<file path="config.mk">
export PLATFORM = asap7
export DESIGN_NAME = bit_serializer
export DESIGN_NICKNAME = d
export VERILOG_FILES = /design/src/rtl/serializer_pkg.sv /design/src/rtl/wrap_counter.sv /design/src/rtl/bit_serializer.sv
export SDC_FILE = /design/constraint.sdc
export NUM_CORES = 1
export LEC_CHECK = 0
export BUFFER_PORTS_ARGS = -buffer_cell BUFx2_ASAP7_75t_R
export CAP_MARGIN = 5
export CORE_ASPECT_RATIO = 0.9
export CORE_MARGIN = 1
export CORE_UTILIZATION = 59
export CORNER = TC
export DETAILED_ROUTE_END_ITERATION = 7
export HOLD_SLACK_MARGIN = 6.0
export PLACE_DENSITY = 0.86
export SYNTH_ARGS = -nofsm -noshare
export SYNTH_HDL_FRONTEND = slang
export SYNTH_HIERARCHICAL = 1
export SYNTH_MINIMUM_KEEP_SIZE = 0
export SYNTH_SLANG_ARGS = --single-unit
</file>
<file path="constraint.sdc">
# times in ps, capacitances in fF
create_clock -name clk -period 460 [get_ports clk]
set_input_delay 23 -clock clk [delete_from_list [all_inputs] [get_ports clk]]
set_output_delay 23 -clock clk [all_outputs]
set_load 2 [all_outputs]
</file>
<file path="src/rtl/serializer_pkg.sv">
// Shared types and helpers for the bit serializer: FSM state encoding and the even-parity bit.
package serializer_pkg;

   typedef enum logic [1:0] {
      IDLE   = 2'd0,
      SHIFT  = 2'd1,
      PARITY = 2'd2
   } state_e;

   // Inputs narrower than 32 bits are zero-extended, which leaves the XOR unchanged.
   function automatic logic parity_bit(input logic [31:0] word);
      return ^word;
   endfunction

endpackage

</file>
<file path="src/rtl/wrap_counter.sv">
// Free-running completed-word counter; +1 per enabled cycle, wraps all-ones -> 0.
// Registered output, no backpressure.
module wrap_counter #(
   parameter int CNT_W = 16
) (
   input  logic             clk,
   input  logic             rstn,
   input  logic             inc_en,
   output logic [CNT_W-1:0] count
);

   logic [CNT_W-1:0] cnt_q;
   logic [CNT_W-1:0] cnt_d;

   always_comb begin
      cnt_d = cnt_q;
      if (inc_en) cnt_d = cnt_q + CNT_W'(1);
   end

   always_ff @(posedge clk or negedge rstn) begin
      if (!rstn) cnt_q <= '0;
      else       cnt_q <= cnt_d;
   end

   assign count = cnt_q;

endmodule

</file>
<file path="src/rtl/bit_serializer.sv">
// Parallel-to-serial MSB-first shifter; first bit one cycle after acceptance, gapless back-to-back words.
// in_ready drops while shifting; SERIALIZER_PARITY_EN appends an even-parity bit after each word.
module bit_serializer
   import serializer_pkg::*;
#(
   parameter int WIDTH = 8,
   parameter int CNT_W = 16
) (
   input  logic             clk,
   input  logic             rstn,
   input  logic [WIDTH-1:0] in_data,
   input  logic             in_valid,
   output logic             in_ready,
   output logic             dout,
   output logic             dout_valid,
   output logic             busy,
   output logic [CNT_W-1:0] word_cnt
);

   localparam int BW = (WIDTH > 1) ? $clog2(WIDTH) : 1;
   localparam logic [BW-1:0] LAST_IDX = BW'(WIDTH - 1);

   state_e           state_q, state_d;
   logic [WIDTH-1:0] shreg_q, shreg_d;
   logic [BW-1:0]    bitcnt_q, bitcnt_d;
   logic             dout_q, dout_d;
   logic             dout_vld_q, dout_vld_d;
   logic             cnt_inc;
   logic             last_bit;
   logic             accept;
`ifdef SERIALIZER_PARITY_EN
   logic             par_q, par_d;
`endif

   // bitcnt_q counts payload bits still to be emitted after the one on dout.
   assign last_bit = (state_q == SHIFT) && (bitcnt_q == '0);

`ifdef SERIALIZER_PARITY_EN
   assign in_ready = (state_q == IDLE) || (state_q == PARITY);
`else
   assign in_ready = (state_q == IDLE) || last_bit;
`endif

   assign accept = in_valid && in_ready;

   always_comb begin
      state_d    = state_q;
      shreg_d    = shreg_q;
      bitcnt_d   = bitcnt_q;
      dout_d     = 1'b0;
      dout_vld_d = 1'b0;
      cnt_inc    = 1'b0;
`ifdef SERIALIZER_PARITY_EN
      par_d      = par_q;
`endif

      case (state_q)
         SHIFT: begin
            if (bitcnt_q != '0) begin
               dout_d     = shreg_q[WIDTH-1];
               dout_vld_d = 1'b1;
               shreg_d    = shreg_q << 1;
               bitcnt_d   = bitcnt_q - BW'(1);
`ifndef SERIALIZER_PARITY_EN
               cnt_inc    = (bitcnt_q == BW'(1));
`endif
            end else begin
`ifdef SERIALIZER_PARITY_EN
               state_d    = PARITY;
               dout_d     = par_q;
               dout_vld_d = 1'b1;
               cnt_inc    = 1'b1;
`else
               state_d    = IDLE;
`endif
            end
         end
`ifdef SERIALIZER_PARITY_EN
         PARITY: state_d = IDLE;
`endif
         default: state_d = IDLE;
      endcase

      // Acceptance happens only when nothing else is emitting next cycle, so it may override.
      if (accept) begin
         state_d    = SHIFT;
         dout_d     = in_data[WIDTH-1];
         dout_vld_d = 1'b1;
         shreg_d    = in_data << 1;
         bitcnt_d   = LAST_IDX;
`ifdef SERIALIZER_PARITY_EN
         par_d      = parity_bit(32'(in_data));
`endif
      end
   end

   always_ff @(posedge clk or negedge rstn) begin
      if (!rstn) begin
         state_q    <= IDLE;
         shreg_q    <= '0;
         bitcnt_q   <= '0;
         dout_q     <= 1'b0;
         dout_vld_q <= 1'b0;
`ifdef SERIALIZER_PARITY_EN
         par_q      <= 1'b0;
`endif
      end else begin
         state_q    <= state_d;
         shreg_q    <= shreg_d;
         bitcnt_q   <= bitcnt_d;
         dout_q     <= dout_d;
         dout_vld_q <= dout_vld_d;
`ifdef SERIALIZER_PARITY_EN
         par_q      <= par_d;
`endif
      end
   end

   assign dout       = dout_q;
   assign dout_valid = dout_vld_q;
   assign busy       = (state_q != IDLE);

   wrap_counter #(
      .CNT_W (CNT_W)
   ) u_word_cnt (
      .clk    (clk),
      .rstn   (rstn),
      .inc_en (cnt_inc),
      .count  (word_cnt)
   );

endmodule

</file>
<file path="asap7_excerpts/config.mk">
# Excerpt of asap7/config.mk
# The design's config.mk overrides what is set with ?=.
export DONT_USE_CELLS          = *x1p*_ASAP7* *xp*_ASAP7*
export DONT_USE_CELLS          += SDF* ICG*
export MIN_ROUTING_LAYER       ?= M2
export MIN_CLK_ROUTING_LAYER   ?= M4
export MAX_ROUTING_LAYER       ?= M7
</file>
<file path="asap7_excerpts/tech.lef">
# Excerpt of asap7/lef/asap7_tech_1x_201209.lef
LAYER M1
  TYPE ROUTING ;
  DIRECTION VERTICAL ;
  PITCH 0.036 ;
  WIDTH 0.018 ;
END M1
LAYER M2
  TYPE ROUTING ;
  DIRECTION HORIZONTAL ;
  WIDTH 0.018 ;
  PITCH 0.045 0.036 ;
END M2
LAYER M3
  TYPE ROUTING ;
  DIRECTION VERTICAL ;
  PITCH 0.036 ;
  WIDTH 0.018 ;
END M3
LAYER M4
  TYPE ROUTING ;
  DIRECTION HORIZONTAL ;
  PITCH 0.048 ;
  WIDTH 0.024 ;
END M4
LAYER M5
  TYPE ROUTING ;
  DIRECTION VERTICAL ;
  PITCH 0.048 ;
  WIDTH 0.024 ;
END M5
LAYER M6
  TYPE ROUTING ;
  DIRECTION HORIZONTAL ;
  PITCH 0.064 ;
  WIDTH 0.032 ;
END M6
LAYER M7
  TYPE ROUTING ;
  DIRECTION VERTICAL ;
  PITCH 0.064 ;
  WIDTH 0.032 ;
  TYPE ROUTING ;
  DIRECTION VERTICAL ;
END M7
# Excerpt of asap7/lef/asap7sc7p5t_28_R_1x_220121a.lef
SITE asap7sc7p5t
  CLASS CORE ;
  SIZE 0.054 BY 0.270 ;
END asap7sc7p5t
</file>
<file path="asap7_excerpts/setRC.tcl">
# Excerpt of asap7/setRC.tcl
# kohm/um and fF/um, for estimates until the routed wires are extracted.
set_layer_rc -layer M2 -resistance 4.62311E-02 -capacitance 1.84542E-01
set_layer_rc -layer M3 -resistance 3.63251E-02 -capacitance 1.53955E-01
set_layer_rc -layer M4 -resistance 2.03083E-02 -capacitance 1.89434E-01
set_layer_rc -layer M5 -resistance 1.93005E-02 -capacitance 1.71593E-01
set_layer_rc -layer M6 -resistance 1.18619E-02 -capacitance 1.76146E-01
set_layer_rc -layer M7 -resistance 1.25311E-02 -capacitance 1.47030E-01
set_wire_rc -signal -resistance 3.23151E-02 -capacitance 1.73323E-01
set_wire_rc -clock -resistance 5.13971E-02 -capacitance 1.44549E-01
</file>
<file path="asap7_excerpts/cells.lib">
/* Excerpt of the cell library that the flow read, with its values unchanged. Cells: for some kinds
   of gate, the type with the most total area after synthesis (run 1). Some cells of the worst setup
   path after layout (run 1) are included. Some of that path's arcs have their delay table, in full.
   Of an arc's conditions, only those that set its delay on the path are kept. Further tables are
   examples, with their first few index points only. Units and nominal conditions, the same in each
   file, are given once. Everything else is left out. */
/* asap7/lib/NLDM/asap7sc7p5t_AO_RVT_TT_nldm_211120.lib.gz */
library (asap7sc7p5t_AO_RVT_TT_nldm_211120) {
  delay_model : table_lookup;
  capacitive_load_unit (1,ff);
  leakage_power_unit : "1pW";
  time_unit : "1ps";
  voltage_unit : "1V";
  input_threshold_pct_fall : 50;
  input_threshold_pct_rise : 50;
  nom_temperature : 25;
  nom_voltage : 0.7;
  output_threshold_pct_fall : 50;
  output_threshold_pct_rise : 50;
  slew_lower_threshold_pct_fall : 10;
  slew_lower_threshold_pct_rise : 10;
  slew_upper_threshold_pct_fall : 90;
  slew_upper_threshold_pct_rise : 90;
  operating_conditions (PVT_0P7V_25C) {
    process : 1;
    temperature : 25;
    voltage : 0.7;
  }
  cell (AOI21x1_ASAP7_75t_R) {
    area : 0.11664;
    leakage_power () {
      value : 126.959;
    }
    pin (Y) {
      direction : output;
      function : "(!A1 * !B) + (!A2 * !B)";
      max_capacitance : 23.04;
    }
    pin (A1) {
      direction : input;
      capacitance : 1.11252;
    }
    pin (A2) {
      direction : input;
      capacitance : 0.963289;
    }
    pin (B) {
      direction : input;
      capacitance : 1.13437;
    }
  }
}
/* asap7/lib/NLDM/asap7sc7p5t_INVBUF_RVT_TT_nldm_220122.lib.gz */
library (asap7sc7p5t_INVBUF_RVT_TT_nldm_211120) {
  cell (INVx1_ASAP7_75t_R) {
    area : 0.04374;
    leakage_power () {
      value : 51.1588;
    }
    pin (Y) {
      direction : output;
      function : "!A";
      max_capacitance : 46.08;
    }
    pin (A) {
      direction : input;
      capacitance : 0.619928;
    }
  }
}
/* asap7/lib/NLDM/asap7sc7p5t_SEQ_RVT_TT_nldm_220123.lib */
library (asap7sc7p5t_SEQ_RVT_TT_nldm_220123) {
  lu_table_template (delay_template_7x7) {
    variable_1 : input_net_transition;
    variable_2 : total_output_net_capacitance;
  }
  power_lut_template (passive_power_template_7x1) {
    variable_1 : input_transition_time;
  }
  cell (DFFASRHQNx1_ASAP7_75t_R) {
    area : 0.37908;
    leakage_power () {
      value : 288.555;
    }
    pin (QN) {
      direction : output;
      function : "IQN";
      max_capacitance : 46.08;
      timing () {
        related_pin : "CLK";
        timing_sense : non_unate;
        timing_type : rising_edge;
        cell_fall (delay_template_7x7) {
          index_1 ("5, 10, 20, 40, 80, 160, 320");
          index_2 ("0.72, 1.44, 2.88, 5.76, 11.52, 23.04, 46.08");
          values ( \
            "52.3163, 58.133, 67.2161, 80.6453, 102.26, 141.037, 216.121", \
            "54.0278, 59.8579, 68.9454, 82.3745, 103.994, 142.767, 217.848", \
            "57.3852, 63.2169, 72.3062, 85.7377, 107.359, 146.133, 221.215", \
            "63.0432, 68.8819, 77.9739, 91.4094, 113.046, 151.79, 226.828", \
            "71.2421, 77.1001, 86.1947, 99.6339, 121.274, 160.028, 235.072", \
            "82.509, 88.3227, 97.4044, 110.844, 132.466, 171.227, 246.26", \
            "97.6352, 103.419, 112.47, 125.896, 147.549, 186.348, 261.403" \
          );
        }
      }
    }
    pin (CLK) {
      direction : input;
      capacitance : 0.462899;
      internal_power () {
        when : "(!D * !RESETN * !SETN * !QN)";
        rise_power (passive_power_template_7x1) {
          index_1 ("5, 10, 20");
          values ( \
            "0.267014, 0.264108, 0.259228" \
          );
        }
      }
    }
    pin (D) {
      direction : input;
      capacitance : 0.561679;
    }
    pin (RESETN) {
      direction : input;
      capacitance : 0.73979;
    }
    pin (SETN) {
      direction : input;
      capacitance : 1.07945;
    }
    ff (IQN,IQNN) {
      clear : "!SETN";
      clocked_on : "CLK";
      next_state : "!D";
      preset : "!RESETN";
    }
  }
}
/* asap7/lib/NLDM/asap7sc7p5t_SIMPLE_RVT_TT_nldm_211120.lib.gz */
library (asap7sc7p5t_SIMPLE_RVT_TT_nldm_211120) {
  lu_table_template (delay_template_7x7_x1) {
    variable_1 : input_net_transition;
    variable_2 : total_output_net_capacitance;
  }
  power_lut_template (power_template_7x7_x1) {
    variable_1 : input_transition_time;
    variable_2 : total_output_net_capacitance;
  }
  cell (XNOR2x2_ASAP7_75t_R) {
    area : 0.16038;
    leakage_power () {
      value : 236.537;
    }
    pin (Y) {
      direction : output;
      function : "(A * B) + (!A * !B)";
      max_capacitance : 92.16;
      timing () {
        related_pin : "B";
        timing_sense : negative_unate;
        timing_type : combinational;
        when : "!A";
        cell_rise (delay_template_7x7_x1) {
          index_1 ("5, 10, 20, 40, 80, 160, 320");
          index_2 ("1.44, 2.88, 5.76, 11.52, 23.04, 46.08, 92.16");
          values ( \
            "28.2009, 31.5034, 37.5101, 49.0756, 71.9245, 117.524, 208.631", \
            "29.7374, 33.0178, 39.0257, 50.5758, 73.4686, 119.048, 210.176", \
            "32.7222, 36.0274, 42.0367, 53.5888, 76.4557, 122.054, 213.177", \
            "37.669, 40.9712, 46.978, 58.5278, 81.3783, 126.973, 218.096", \
            "44.5061, 47.8157, 53.7842, 65.2982, 88.2336, 133.836, 224.96", \
            "53.7529, 57.0743, 63.1054, 74.6642, 97.5038, 143.118, 234.351", \
            "66.361, 69.7337, 75.8047, 87.4162, 110.3, 156.066, 247.003" \
          );
        }
      }
      internal_power () {
        related_pin : "B";
        when : "!A";
        rise_power (power_template_7x7_x1) {
          index_1 ("5, 10");
          index_2 ("1.44, 2.88");
          values ( \
            "0.489691, 0.497529", \
            "0.485732, 0.493245" \
          );
        }
      }
    }
    pin (A) {
      direction : input;
      capacitance : 0.972655;
    }
    pin (B) {
      direction : input;
      capacitance : 0.940348;
    }
  }
}
</file>
# [Word level (Yosys, flattened, before mapping)]
# Index checks and enable logic that the tools add are counted.
[op_classes] add_sub_neg=2 n_mul=0 n_div=0 n_lt_le_gt_ge=0 eq_ne=3 shift=0 n_mux=17 bitwise=0 n_reduce_logical=10
[ops] op="two-way mux 8 bit" count=3
[ops] op="adder 16 x 1 -> 16 bit, second input constant" count=1
[ops] op="two-way mux 3 bit" count=3
[ops] op="two-way mux 1 bit" count=8
[ops] op="two-way mux 2 bit" count=3
[ops] op="nonzero test 2 bit" count=3
[ops] op="== test 3 x 1 -> 1 bit, second input constant" count=1
[ops] op="zero test 3 bit" count=1
[ops] op="inequality test 3 bit, second input constant" count=1
[ops] op="nonzero test 3 bit" count=1
[ops] op="subtractor 3 x 1 -> 3 bit, second input constant" count=1
[ops] op="== test 2 x 1 -> 1 bit, second input constant" count=1
[ops] op="logical AND 1 bit" count=2
[ops] op="zero test 2 bit" count=1
[ops] op="AND reduction 2 bit" count=1
[ops] op="logical OR 1 bit" count=1
[word_totals] register_bits=31 latchBits=0 ram_bits=0 rom_bits=0 input_bits=11 output_inout_bits=20 elab_cells=38 memories=0

# [Longest topological paths before layout]
# Gate-level depths: netlist (run 1).
[depth] ltp_word=6 ltp_mapped=6 depth_no_buf=6

# [Cells and area by module]
# Netlist (run 1), hierarchy kept.
[by_module_without_submodules] mod="wrap_counter" n_inst=1 cells_each=70 area_each_um2=11.212 seq_area_each_um2=6.065
[by_module_without_submodules] mod="bit_serializer" n_inst=1 cells_each=63 area_each_um2=9.885 seq_area_each_um2=4.928

# [Worst setup path before layout (run 1)]
# OpenSTA, ideal clock, no wires.
[synth_timing] path_type="reg2reg" from="register state_q[0]" to="register u_word_cnt.cnt_q[13] (netlist: u_word_cnt/count[13])" setup_time_ps=26.5 arrival_ps=289.1 required_ps=433.5 setup_slack_ps=144.4 stages_incl_launch_ff=7 path_buffers=0 synth_period_minus_slack_ps=315.6 path_cell_list="DFFASRHQNx1 > INVx1 > AND4x1 > INVx1 > OR5x1 > OR4x1 > XNOR2x1"
[synth_via] elab_chain_cells=2
[synth_rtl] element="start: declaration" line_no="bit_serializer.sv:23" source="state_e state_q, state_d;"
[synth_rtl] element="start signal: assignment" line_no="bit_serializer.sv:108" source="state_q <= state_d;"
[synth_rtl] element="== test 2 x 1 -> 1 bit" line_no="bit_serializer.sv:57" source="case (state_q)"
[synth_rtl] element="two-way mux 1 bit" line_no="bit_serializer.sv:57"
[synth_rtl] element="net cnt_inc" line_no="bit_serializer.sv:28" source="logic cnt_inc;"
[synth_rtl] element="end signal: assignment" line_no="wrap_counter.sv:22" source="else cnt_q <= cnt_d;"
[synth_rtl] element="end: declaration" line_no="wrap_counter.sv:12" source="logic [CNT_W-1:0] cnt_q;"
# The timed path passes the listed nets, and every way through them passes these cells.
# A chain may end at the register's enable or synchronous reset.

# [Worst setup path in the final report (run 1)]
[layout_timing] from="register state_q[0]" to="register u_word_cnt.cnt_q[15] (netlist: u_word_cnt/count[15])"
# Same word-level chain as after synthesis.

# [Use of the excerpt's cells after synthesis (run 1)]
[synth_cell_usage] cell="DFFASRHQNx1" count=29 total_area_um2=10.993
[synth_cell_usage] cell="XNOR2x2" count=13 total_area_um2=2.085
[synth_cell_usage] cell="INVx1" count=25 total_area_um2=1.094
[synth_cell_usage] cell="AOI21x1" count=7 total_area_um2=0.816
[synth_cell_usage] cell="other types (22)" count=59 total_area_um2=6.109
[synth_cell_usage] cell="total" count=133 total_area_um2=21.097

# [Cell delays on the worst setup path of the routed design (run 1)]
# Extracted parasitics: loads include the wires, and delays are computed at the effective capacitance, not at the whole load.
[layout_launch] path_type="reg2reg" launch_clk_at_ps=48.1
[layout_arcs] cell="DFFASRHQNx1" arc="CLK -> QN" edge_in_out="rise -> fall" wire_delay_in_ps=0.0 in_slew_ps=23.4 fanout=5 output_load_fF=5.12 cell_delay_ps=83.5 t_out_ps=131.6
[layout_arcs] cell="INVx1" arc="A -> Y" edge_in_out="fall -> rise" wire_delay_in_ps=0.3 in_slew_ps=54.8 fanout=4 output_load_fF=2.66 cell_delay_ps=30.7 t_out_ps=162.6
[layout_arcs] cell="AND4x1" arc="C -> Y" edge_in_out="rise -> rise" wire_delay_in_ps=0.2 in_slew_ps=36.7 fanout=3 output_load_fF=2.46 cell_delay_ps=43.8 t_out_ps=206.7
[layout_arcs] cell="INVx1" arc="A -> Y" edge_in_out="rise -> fall" wire_delay_in_ps=0.1 in_slew_ps=30.5 fanout=5 output_load_fF=3.11 cell_delay_ps=22.3 t_out_ps=229.2
[layout_arcs] cell="OR5x1" arc="B -> Y" edge_in_out="fall -> fall" wire_delay_in_ps=0.3 in_slew_ps=27.8 fanout=5 output_load_fF=4.74 cell_delay_ps=64.3 t_out_ps=293.7
[layout_arcs] cell="OR3x1" arc="C -> Y" edge_in_out="fall -> fall" wire_delay_in_ps=0.6 in_slew_ps=46.8 fanout=1 output_load_fF=1.07 cell_delay_ps=37.5 t_out_ps=331.8
[layout_arcs] cell="XNOR2x2" arc="B -> Y" edge_in_out="fall -> rise" wire_delay_in_ps=0.1 in_slew_ps=14.9 fanout=1 output_load_fF=0.66 cell_delay_ps=29.4 t_out_ps=361.3
[layout_path_end] arrival_ps=361.4 required_ps=492.8 setup_slack_ps=131.4

==> run summary, run 1 <==
• **number of hold buffers added after CTS** 3
• **CTS Root Buffer Type** BUFx2
• **count of nets after finishing** 208
• **first-pass GRT wire length** 608 microns
• **total DRC errors in the routed layout** 0
• **worst min-delay path class** in -> async
• **count of input and output buffers** 30
• **leftover overflow at the end of global routing** 0
• **post-route standard cell area excluding fillers** 26.1 sq um
• **accumulated negative setup slack** 0 ps
• **number of buffers added by the clock tree synthesis step** 5
• **ant diodes** 0
• **maximum vdd drop** 2.65 mV
• **most common flop cell mapped by yosys** DFFASRHQNx1
• **Total GRT Usage** 7.88%
• **initial core utilization** 62.4%
• **maximum number of pins on one net before global-route repair** 30
• **distinct cell type count of the synthesized netlist** 26
• **First-pass DRT Iterations** 2
• **WP data arrival** 361 ps
• **global routing M4 resource utilization** 3.24%
• **sum of net half-perimeters after detailed placement** 280 microns
• **power per unit of standard cell area** 10,400 nW/um^2
• **post-CTS repair timing setup buffer count** 0
• **syn_area_per_cell** 0.159 sq um
• **Startpoint Class** flip-flop
• **setup repair after global routing missed its margin** no
• **Hold WS** 7.25 ps
• **area delta synth->final** 23.5%
• **synthesized flop and latch total** 29
• **share of synthesized registers carrying an async set or reset** 100%
• **final worst path period share** 71.4%
• **clock slew at reported path FFs** 23 ps
• **endpoints failing setup** 0
• **M3 Usage GRT** 15.4%
• **number of levels in the clock H-tree** 2
• **f_max** 3040 MHz
• **number of buffers on the longest clock path** 2
• **final count of hold timing violations** 0
• **Die X** 8.30 microns
• **Total Die Area** 63.7 sq um
• **critical-path maximum fanout** 5
• **max capacitance violation total** 0
• **via count of the first global-routing pass** 1,354
• **Synth Warn #** 33
• **shortest period the worst path allows** 329 ps
• **total number of vias** 1,381
• **proportion of layout cells with a drive suffix above 1** 37.1%
• **post-CTS sizing** 0
• **post-route core utilization** 77.0%
• **I/O pin total** 31
• **source of the worst register-to-register timing path** state_q[0]$_DFFE_PN0P_
• **Critical Path Start** state_q[0]$_DFFE_PN0P_
• **worst slew pin tran** 126 ps
• **via density per instance** 5.83
• **post-synth design cell area** 21.1 sq um
• **Leakage Power** 17.7 nW
• **max-slew violations** 0
• **outcome** finished, final reports clean
• **capturing element type of the critical path** flip-flop
• **clock skew** 3.99 ps
• **Post-Synthesis Cells** 133
• **post-detailed-routing wire length** 364 microns
• **die extent in y** 7.67 microns
• **headroom to the max-slew limit** 60.7%
• **sequential share of the synthesized area** 52.1%
• **Worst Path Required** 493 ps
• **M2 usage in global routing** 15.8%
• **number of standard-cell rows in the floorplan** 20
• **routability-driven placement congestion ratio** 0.483
• **dpl cell area** 25.2 sq um
• **wire per inst** 1.54 microns
• **clk sinks** 29
• **Antenna Violating Nets Remaining** 0
• **Worst Path Class, Setup** reg -> reg
• **highest-utilization routing layer at the global route stage** M2
• **number of DRC markers after the initial detailed-route iteration** 33
• **TritonCTS clock tree** built
• **worst-skew pair later-pin latency** 49 ps
• **core outline area** 33.8 sq um
## flip-flops by register name, indices dropped and copies added (netlist names)
name / cells
bitcnt_q: 3
dout_valid: 1
shreg_q: 7
dout: 1
u_word_cnt/count: 16
state_q: 1
## worst max-delay path: stages (launching register included)
cell	delay, ps
DFFASRHQNx1	84
INVx1	31
AND4x1	44
INVx1	22
OR5x1	64
OR3x1	37
XNOR2x2	29
## report_power, final
group          switching [mW]  internal, mW  leakage, nW  total [mW]
Combinational          0.0583        0.0551         12.3       0.113
Clock                  0.0228        0.0203        0.648      0.0432
Sequential             0.0210        0.0938         4.70       0.115
## cells by family after synthesis
| family | share of synthesized area (%) |
|---|---|
| compound gates | 12.2 |
| xor+xnor | 10.7 |
| buf+inv | 7.46 |
| flops | 52.1 |
| other cells | 0.415 |
| simple gates | 17.1 |
## per-layer routing
layer	wire length (microns)	part of all wire, %	up-vias
M1	-	-	521
M2	121	33	752
M3	182	50	80
M4	34	9.3	28
M5	25	6.9	0
M6	0	0	0
M7	0	0	-
## cell type report
type / count / area (sq um)
tie cells: 29 / 1.27
well taps: 40 / 1.17
fillers: 179 / 7.77
flip-flops and latches: 29 / 11.0
multi-input cells: 73 / 8.44
inverters: 26 / 1.17
clock buffers: 7 / 0.612
repair buffers: 33 / 2.41
## worst paths after layout
kind	to	slack, ps	cells past startpoint
max in group asynchronous	dout_valid$_DFF_PN0_	424	2
worst max-delay path	u_word_cnt/count[15]$_DFFE_PN0P_	131	6
min in group clk	shreg_q[3]$_DFFE_PN0P_	10	4
worst min register to register	shreg_q[3]$_DFFE_PN0P_	53	1
worst max register to register	u_word_cnt/count[15]$_DFFE_PN0P_	131	6
worst min-delay path	bitcnt_q[0]$_DFFE_PN0P_	7	2
## cells in the final DEF, fill, tap and decap left out, types with 3 or more instances in the layout
cell,instances
INVx1,25
BUFx2,39
AOI21x1,7
NOR2x1,4
OA211x2,6
TIEHIx1,29
OR2x2,5
OR5x1,3
OR3x1,7
DFFASRHQNx1,29
XNOR2x2,13
OR4x1,4
NAND2x1,8
## Yosys cell counts (all sizes together) (3+ instances only)
master	instances	area, sq um
DFFASRHQN	29	11.0
INV	26	1.17
XNOR2	14	2.26
NAND2	9	0.846
AOI21	7	0.816
OR3	7	0.612
OA211	6	0.700
OR2	5	0.437
NOR2	4	0.350
OR4	4	0.408
AND2	3	0.321
BUF	3	0.408
OR5	3	0.350
## metrics by stage
stage                     setup slack, ps  power (mW)  cells
final                                 131       0.271    237
after global routing                  126       0.281    237
after CTS                             134       0.272    237
after detailed placement              136       0.229    227
after global placement                148       0.225    227
after floorplan                       144       0.212    160
Note: power is estimated with default switching activity, not from simulation.
==> inputs of run 2 (changes only) <==
--- a/config.mk
+++ b/config.mk
@@ -5,15 +5,16 @@
 export SDC_FILE = /design/constraint.sdc
 export NUM_CORES = 1
 export LEC_CHECK = 0
+export ABC_AREA = 1
 export BUFFER_PORTS_ARGS = -buffer_cell BUFx2_ASAP7_75t_R
 export CAP_MARGIN = 5
 export CORE_ASPECT_RATIO = 0.9
 export CORE_MARGIN = 1
-export CORE_UTILIZATION = 59
+export CORE_UTILIZATION = 52
 export CORNER = TC
 export DETAILED_ROUTE_END_ITERATION = 7
 export HOLD_SLACK_MARGIN = 6.0
-export PLACE_DENSITY = 0.86
+export PLACE_DENSITY = 0.79
 export SYNTH_ARGS = -nofsm -noshare
 export SYNTH_HDL_FRONTEND = slang
 export SYNTH_HIERARCHICAL = 1
==> constraint.sdc (replaced) <==
# times in ps, capacitances in fF
create_clock -name clk -period 280 [get_ports clk]
set_input_delay 14 -clock clk [delete_from_list [all_inputs] [get_ports clk]]
set_output_delay 14 -clock clk [all_outputs]
set_load 2 [all_outputs]
==> run 2 against run 1 <==
Clock power increased by 120%. Non-clock buffer count is 23 higher. Global-route usage down 0.61 points. First-iteration DRC count fell by 79%. Via count is 28% higher. Clock skew increased by 1.8 ps. Critical path type unchanged. Largest cell class is now multi-input combinational cells. Largest power group is now combinational logic. Highest routed layer unchanged.
==> run summary, run 2 <==
• **Synth Warn #** 33, unchanged
• **maximum number of pins on one net before global-route repair** 30, unchanged
• **total DRC errors in the routed layout** 0, unchanged
• **total number of vias** 1,770, +28%
• **endpoints failing setup** 0, unchanged
• **synthesized flop and latch total** 29, unchanged
• **distinct cell type count of the synthesized netlist** 31, +19%
• **WP data arrival** 297 ps, -65 ps
• **Worst Path Class, Setup** reg -> reg
• **post-synth design cell area** 26.8 sq um, +27%
• **Antenna Violating Nets Remaining** 0, unchanged
• **cell type of the slowest stage on the worst timing path** DFFASRHQNx1
• **initial core utilization** 55.1%, -7.3 points
• **TritonCTS clock tree** built
• **die extent in y** 8.81 microns, +15%
• **worst-skew pair later-pin latency** 52 ps, +3 ps
• **most common flop cell mapped by yosys** DFFASRHQNx1
• **worst min-delay path class** in -> async
• **sequential share of the synthesized area** 41.0%, -11 points
• **count of input and output buffers** 30, unchanged
• **number of DRC markers after the initial detailed-route iteration** 7, -79%
• **kind of cell with the highest combined delay on the critical path** simple AND/OR/NAND/NOR gates
• **Total Die Area** 84.3 sq um, +32%
• **f_max** 3800 MHz, +25%
• **Startpoint Class** flip-flop
• **proportion of layout cells with a drive suffix above 1** 40.9%, +3.8 points
• **clock slew at reported path FFs** 29 ps, +6 ps
• **final count of hold timing violations** 0, unchanged
• **headroom to the max-slew limit** 60.4%, -0.31 points
• **Worst Path Required** 313 ps, -179 ps
• **core outline area** 48.6 sq um, +44%
• **sum of net half-perimeters after detailed placement** 331 microns, +18%
• **number of buffers on the longest clock path** 2, unchanged
• **critical-path maximum fanout** 5, unchanged
• **most instantiated cells after synthesis** DFFASRHQNx1 (29), INVx1 (28), NAND2x1 (23)
• **worst-case reg-to-reg path depth** 7, +1
• **syn_area_per_cell** 0.150 sq um, -5.7%
• **worst slew pin tran** 127 ps, +0.981 ps
• **area fraction of the dominant cell type after synthesis** 41.0%, -11 points
• **Post-Synthesis Cells** 179, +35%
• **first-pass GRT wire length** 750 microns, +23%
• **setup repair after global routing missed its margin** no
• **outcome** finished, final reports clean
• **number of standard-cell rows in the floorplan** 24, +20%
• **number of buffers added by the clock tree synthesis step** 5, unchanged
• **area delta synth->final** 27.9%
• **cell type with the highest aggregate area in the netlist** DFFASRHQNx1
• **Slowest Stage Delay on Critical Path** 78 ps, -6 ps
• **share of synthesized registers carrying an async set or reset** 100%, unchanged
• **cell with the most instances after synthesis** DFFASRHQNx1
• **routability-driven placement congestion ratio** 0.521, +7.9%
• **via count of the first global-routing pass** 1,633, +21%
• **Die X** 9.57 microns, +15%
• **source of the worst register-to-register timing path** state_q[0]$_DFFE_PN0P_
• **flop2flop setup slack** 17 ps, -115 ps
• **First-pass DRT Iterations** 2, unchanged
• **I/O pin total** 31, unchanged
• **clock skew** 5.79 ps, +1.81 ps
• **Total GRT Usage** 7.28%, -0.61 points
• **clk sinks** 29, unchanged
• **endpoint of the most critical register-to-register path** u_word_cnt/count[10]$_DFFE_PN0P_
• **maximum vdd drop** 4.24 mV, +60%
• **count of nets after finishing** 279, +34%
• **number of levels in the clock H-tree** 2, unchanged
• **post-layout power** 538 uW, +98%
• **Leakage Power** 23.2 nW, +31%
• **leading post-synthesis cells by cell area** DFFASRHQNx1 (41%), NAND2x1 (7.5%), AOI21x1 (6.1%), NOR2x2 (5.4%), NAND3x1 (4.8%)
• **wire per inst** 1.43 microns, -7.2%
• **most frequent standard cell in the layout excluding fill and tap cells** BUFx2
• **post-detailed-routing wire length** 452 microns, +24%
• **accumulated negative setup slack** 0 ps, unchanged
• **via density per instance** 5.58, -4.2%
• **final worst path period share** 94.0%, +23 points
• **max capacitance violation total** 0, unchanged
• **most frequent cells in the layout** BUFx2 (58), DFFASRHQNx1 (29), TIEHIx1 (29)
• **flip-flop count of the largest register after layout** 16, unchanged
• **max-slew violations** 0, unchanged
• **CP Cell Sequence** INVx1, AND4x2, BUFx3, NAND3x2, NOR3x2, NAND3x1, NAND2x1
• **power per unit of standard cell area** 15,700 nW/um^2, +51%
• **capturing element type of the critical path** flip-flop
• **count of buffering cells on the critical path with inverters included** 2, unchanged
• **post-route core utilization** 70.4%, -6.6 points
• **CTS Root Buffer Type** BUFx2
• **shortest period the worst path allows** 263 ps, -65.4 ps
• **ant diodes** 0, unchanged
• **leftover overflow at the end of global routing** 0, unchanged
run 2: cell types whose count changed after synthesis, sizes merged, moves of 9 or more:
cell   change
NAND3      +9
NAND2     +17
INV       +14
NOR2      +18
XOR2      +10
XNOR2     -13
run 2: cells by family (layout without fill, tap and decap cells):
group | count (synthesis) | after routing | share of synthesized area (%)
AO/OA/AOI/OAI | 23 | 23 | 9.80
AND/OR/NAND/NOR | 73 | 73 | 33.9
flip-flops | 29 | 29 | 41.0
other | 2 | 29 | 0.327
buffers and inverters | 41 | 104 | 8.11
XOR/XNOR | 11 | 11 | 6.80
run 2: timing repair:
action	4_1_cts	5_1_grt
setup endpoints to repair	0	1
setup buffers	0	3
resized for setup	0	0
hold endpoints to repair	39	0
hold buffers	22	0
run 2: stage by stage:
stage	setup WS [ps]	std cells	instance area (sq um)	hold slack [ps]
2_1_floorplan	5.31	206	28.0	-7.16
3_3_place_gp	24.3	284	31.5	37.3
3_5_place_dp	20.9	284	31.5	38.1
4_1_cts	8.25	314	33.9	11.0
5_1_grt	6.10	317	34.3	11.2
6_report	16.9	317	34.3	10.1
run 2: area by class of cell:
type	instances	area [sq um]
timing repair buffer	56	4.20
sequential	29	11.0
fill	262	14.4
tap	48	1.40
clock buffer	8	0.846
multi-input combinational	107	13.5
tie	29	1.27
inverter	40	2.03
run 2: layer usage:
layer / routed length [microns] / vias to the layer above / share of wire (%) / global-route usage, %
M1: - / 684 / - / -
M2: 170 / 951 / 38 / 16.8
M4: 46 / 23 / 10 / 2.18
M5: 25 / 0 / 5.5 / 3.79
M7: 0 / - / 0 / 0
M6: 0 / 0 / 0 / 0
M3: 209 / 112 / 46 / 13.1
run 2: power by group:
group | leakage [nW] | switching [mW] | internal (mW)
logic | 17.6 | 0.154 | 0.106
registers | 4.55 | 0.0427 | 0.140
clock network | 1.02 | 0.0437 | 0.0513
run 2: worst max-delay path by stage:
stage / slack (ps) / cells past startpoint / startpoint / endpoint
after floorplan: 5 / 9 / state_q[0]$_DFFE_PN0P_ / u_word_cnt/count[7]$_DFFE_PN0P_
after global placement: 24 / 7 / state_q[0]$_DFFE_PN0P_ / u_word_cnt/count[12]$_DFFE_PN0P_
after detailed placement: 21 / 7 / state_q[0]$_DFFE_PN0P_ / u_word_cnt/count[10]$_DFFE_PN0P_
after CTS: 8 / 3 / bitcnt_q[1]$_DFFE_PN0P_ / in_ready
after global routing: 6 / 7 / state_q[0]$_DFFE_PN0P_ / u_word_cnt/count[10]$_DFFE_PN0P_
final: 17 / 7 / state_q[0]$_DFFE_PN0P_ / u_word_cnt/count[10]$_DFFE_PN0P_
run 2: worst register-to-register path, stage delays in order, from the launching register on:
cell         delay [ps]
DFFASRHQNx1          78
INVx1                27
AND4x2               47
BUFx3                31
NAND3x2              18
NOR3x2               20
NAND3x1              13
NAND2x1              13
==> inputs of run 3 (changes only) <==
--- a/config.mk
+++ b/config.mk
@@ -10,11 +10,12 @@
 export CAP_MARGIN = 5
 export CORE_ASPECT_RATIO = 0.9
 export CORE_MARGIN = 1
-export CORE_UTILIZATION = 52
+export CORE_UTILIZATION = 28
 export CORNER = TC
 export DETAILED_ROUTE_END_ITERATION = 7
 export HOLD_SLACK_MARGIN = 6.0
-export PLACE_DENSITY = 0.79
+export MAX_ROUTING_LAYER = M5
+export PLACE_DENSITY = 0.49
 export SYNTH_ARGS = -nofsm -noshare
 export SYNTH_HDL_FRONTEND = slang
 export SYNTH_HIERARCHICAL = 1
==> run 3 against run 2 <==
Sequential cell count stayed put. Core utilization down 34 points. Design area is 1.0% higher. Clock-buffer cell count shrank 1. Die area up 65%. Fmax is 0.14% lower. Combinational power barely moved. Via count fell by 5.4%. Critical path type unchanged.
==> run summary, run 3 (synthesis gave the netlist of run 2 again) <==
• **sum of net half-perimeters after detailed placement** 368 microns, +11%
• **count of input and output buffers** 30, unchanged
• **dpl cell area** 32.1 sq um, +1.9%
• **total number of vias** 1,674, -5.4%
• **count of nets after finishing** 279, unchanged
• **shortest period the worst path allows** 264 ps, +0.381 ps
• **Worst Path Required** 312 ps, about the same
• **CTS Root Buffer Type** BUFx2
• **outcome** finished, final reports clean
• **core outline area** 94.2 sq um, +94%
• **final count of hold timing violations** 0, unchanged
• **via count of the first global-routing pass** 1,655, +1.3%
• **Slowest Stage Delay on Critical Path** 77 ps, about the same
• **Total GRT Usage** 5.91%, -1.4 points
• **number of standard-cell rows in the floorplan** 34, +42%
• **power per unit of standard cell area** 14,900 nW/um^2, -5.2%
• **cell type of the slowest stage on the worst timing path** DFFASRHQNx1
• **worst-skew pair later-pin latency** 50 ps, about the same
• **most frequent cells in the layout** BUFx2 (58), DFFASRHQNx1 (29), TIEHIx1 (29)
• **ant diodes** 0, unchanged
• **wire per inst** 1.41 microns, -1.1%
• **clock slew at reported path FFs** 29 ps, about the same
• **Hold WS** 12.9 ps, +2.78 ps
• **accumulated negative setup slack** 0 ps, unchanged
• **CP Cell Sequence** INVx1, AND4x2, BUFx3, NAND3x2, NOR3x2, NAND3x1, NAND2x1
• **setup repair after global routing missed its margin** no
• **post-CTS sizing** 0, unchanged
• **TritonCTS clock tree** built
• **maximum vdd drop** 2.66 mV, -37%
• **number of levels in the clock H-tree** 2, unchanged
• **Startpoint Class** flip-flop
• **WP data arrival** 295 ps, about the same
• **Critical Path Start** state_q[0]$_DFFE_PN0P_
• **f_max** 3790 MHz, -0.14%
• **capturing element type of the critical path** flip-flop
• **post-route standard cell area excluding fillers** 34.6 sq um, +1.0%
• **WP depth** 7, unchanged
• **source of the worst register-to-register timing path** state_q[0]$_DFFE_PN0P_
• **number of buffers added by the clock tree synthesis step** 5, unchanged
• **proportion of layout cells with a drive suffix above 1** 40.7%, -0.22 points
• **total DRC errors in the routed layout** 0, unchanged
• **kind of cell with the highest combined delay on the critical path** simple AND/OR/NAND/NOR gates
• **most frequent standard cell in the layout excluding fill and tap cells** BUFx2
• **critical-path maximum fanout** 5, unchanged
• **maximum number of pins on one net before global-route repair** 30, unchanged
• **post-route core utilization** 36.7%, -34 points
• **headroom to the max-slew limit** 58.8%, -1.6 points
• **worst-case reg-to-reg path depth** 7, unchanged
• **leftover overflow at the end of global routing** 0, unchanged
• **area delta synth->final** 29.2%
• **flip-flop count of the largest register after layout** 16, unchanged
• **number of buffers on the longest clock path** 2, unchanged
• **die extent in y** 11.3 microns, +28%
• **count of buffering cells on the critical path with inverters included** 2, unchanged
• **First-pass DRT Iterations** 3, +1
• **final worst path period share** 94.1%, +0.14 points
• **via density per instance** 4.98, -11%
• **worst slew pin tran** 132 ps, +5.10 ps
• **max-slew violations** 0, unchanged
• **post-detailed-routing wire length** 474 microns, +4.9%
• **routability-driven placement congestion ratio** 0.544, +4.4%
• **I/O pin total** 31, unchanged
• **Total Die Area** 139 sq um, +65%
• **Worst Path Class, Setup** reg -> reg
• **first-pass GRT wire length** 785 microns, +4.7%
• **post-layout power** 515 uW, -4.2%
• **max capacitance violation total** 0, unchanged
• **endpoints failing setup** 0, unchanged
• **Antenna Violating Nets Remaining** 0, unchanged
• **worst min-delay path class** in -> async
• **Die X** 12.3 microns, +29%
• **clk sinks** 29, unchanged
• **clock skew** 4.77 ps, -1.03 ps
• **Leakage Power** 22.8 nW, -1.6%
• **initial core utilization** 28.4%, -27 points
• **number of DRC markers after the initial detailed-route iteration** 14, +7
## run 3: cell count changes in the layout (fill, tap and decap cells not counted)
cell    previous run  this run
BUFx8              0         1
BUFx10             2         0
## run 3: routing by layer
metal  part of all wire (%)  routed length [microns]  track usage [%]
M2                       44                      209             10.1
M3                       47                      223             8.73
M4                      5.7                       27             1.89
M5                      3.0                       14             1.53
M6                        0                        0                -
M7                        0                        0                -
## run 3: timing repair
item | in CTS | in global routing
setup endpoints to repair | 0 | 1
hold endpoints to repair | 39 | 0
hold buffers | 22 | 0
setup buffers | 0 | 3
## run 3: power by group
part | internal, mW | switching, mW
Combinational | 0.106 | 0.152
Sequential | 0.140 | 0.0424
Clock | 0.0336 | 0.0411
## run 3: tightest hold or removal path, cell delays in order
cell   delay (ps)
BUFx2          13
BUFx2          16
BUFx2          60
## run 3: final cells by class
cell class                 instances  area (sq um)
fill                             487          59.6
multi-input combinational        107          13.5
sequential                        29          11.0
timing repair buffer              56          4.20
inverter                          40          2.03
tap                               68          1.98
tie                               29          1.27
clock buffer                       7         0.612
## run 3: through the flow
step	setup slack, ps	cells
after floorplan	5.31	206
after global placement	23.1	304
after detailed placement	18.9	304
after CTS	6.91	333
after global routing	6.53	336
final	16.5	336
## run 3: path summary, 6_finish.rpt
kind,slack [ps],to
min in group clk,15,shreg_q[1]$_DFFE_PN0P_
max in group asynchronous,233,u_word_cnt/count[2]$_DFFE_PN0P_
worst max register to register,16,u_word_cnt/count[10]$_DFFE_PN0P_
worst max-delay path,16,u_word_cnt/count[10]$_DFFE_PN0P_
worst min-delay path,13,u_word_cnt/count[13]$_DFFE_PN0P_
worst min register to register,57,shreg_q[1]$_DFFE_PN0P_
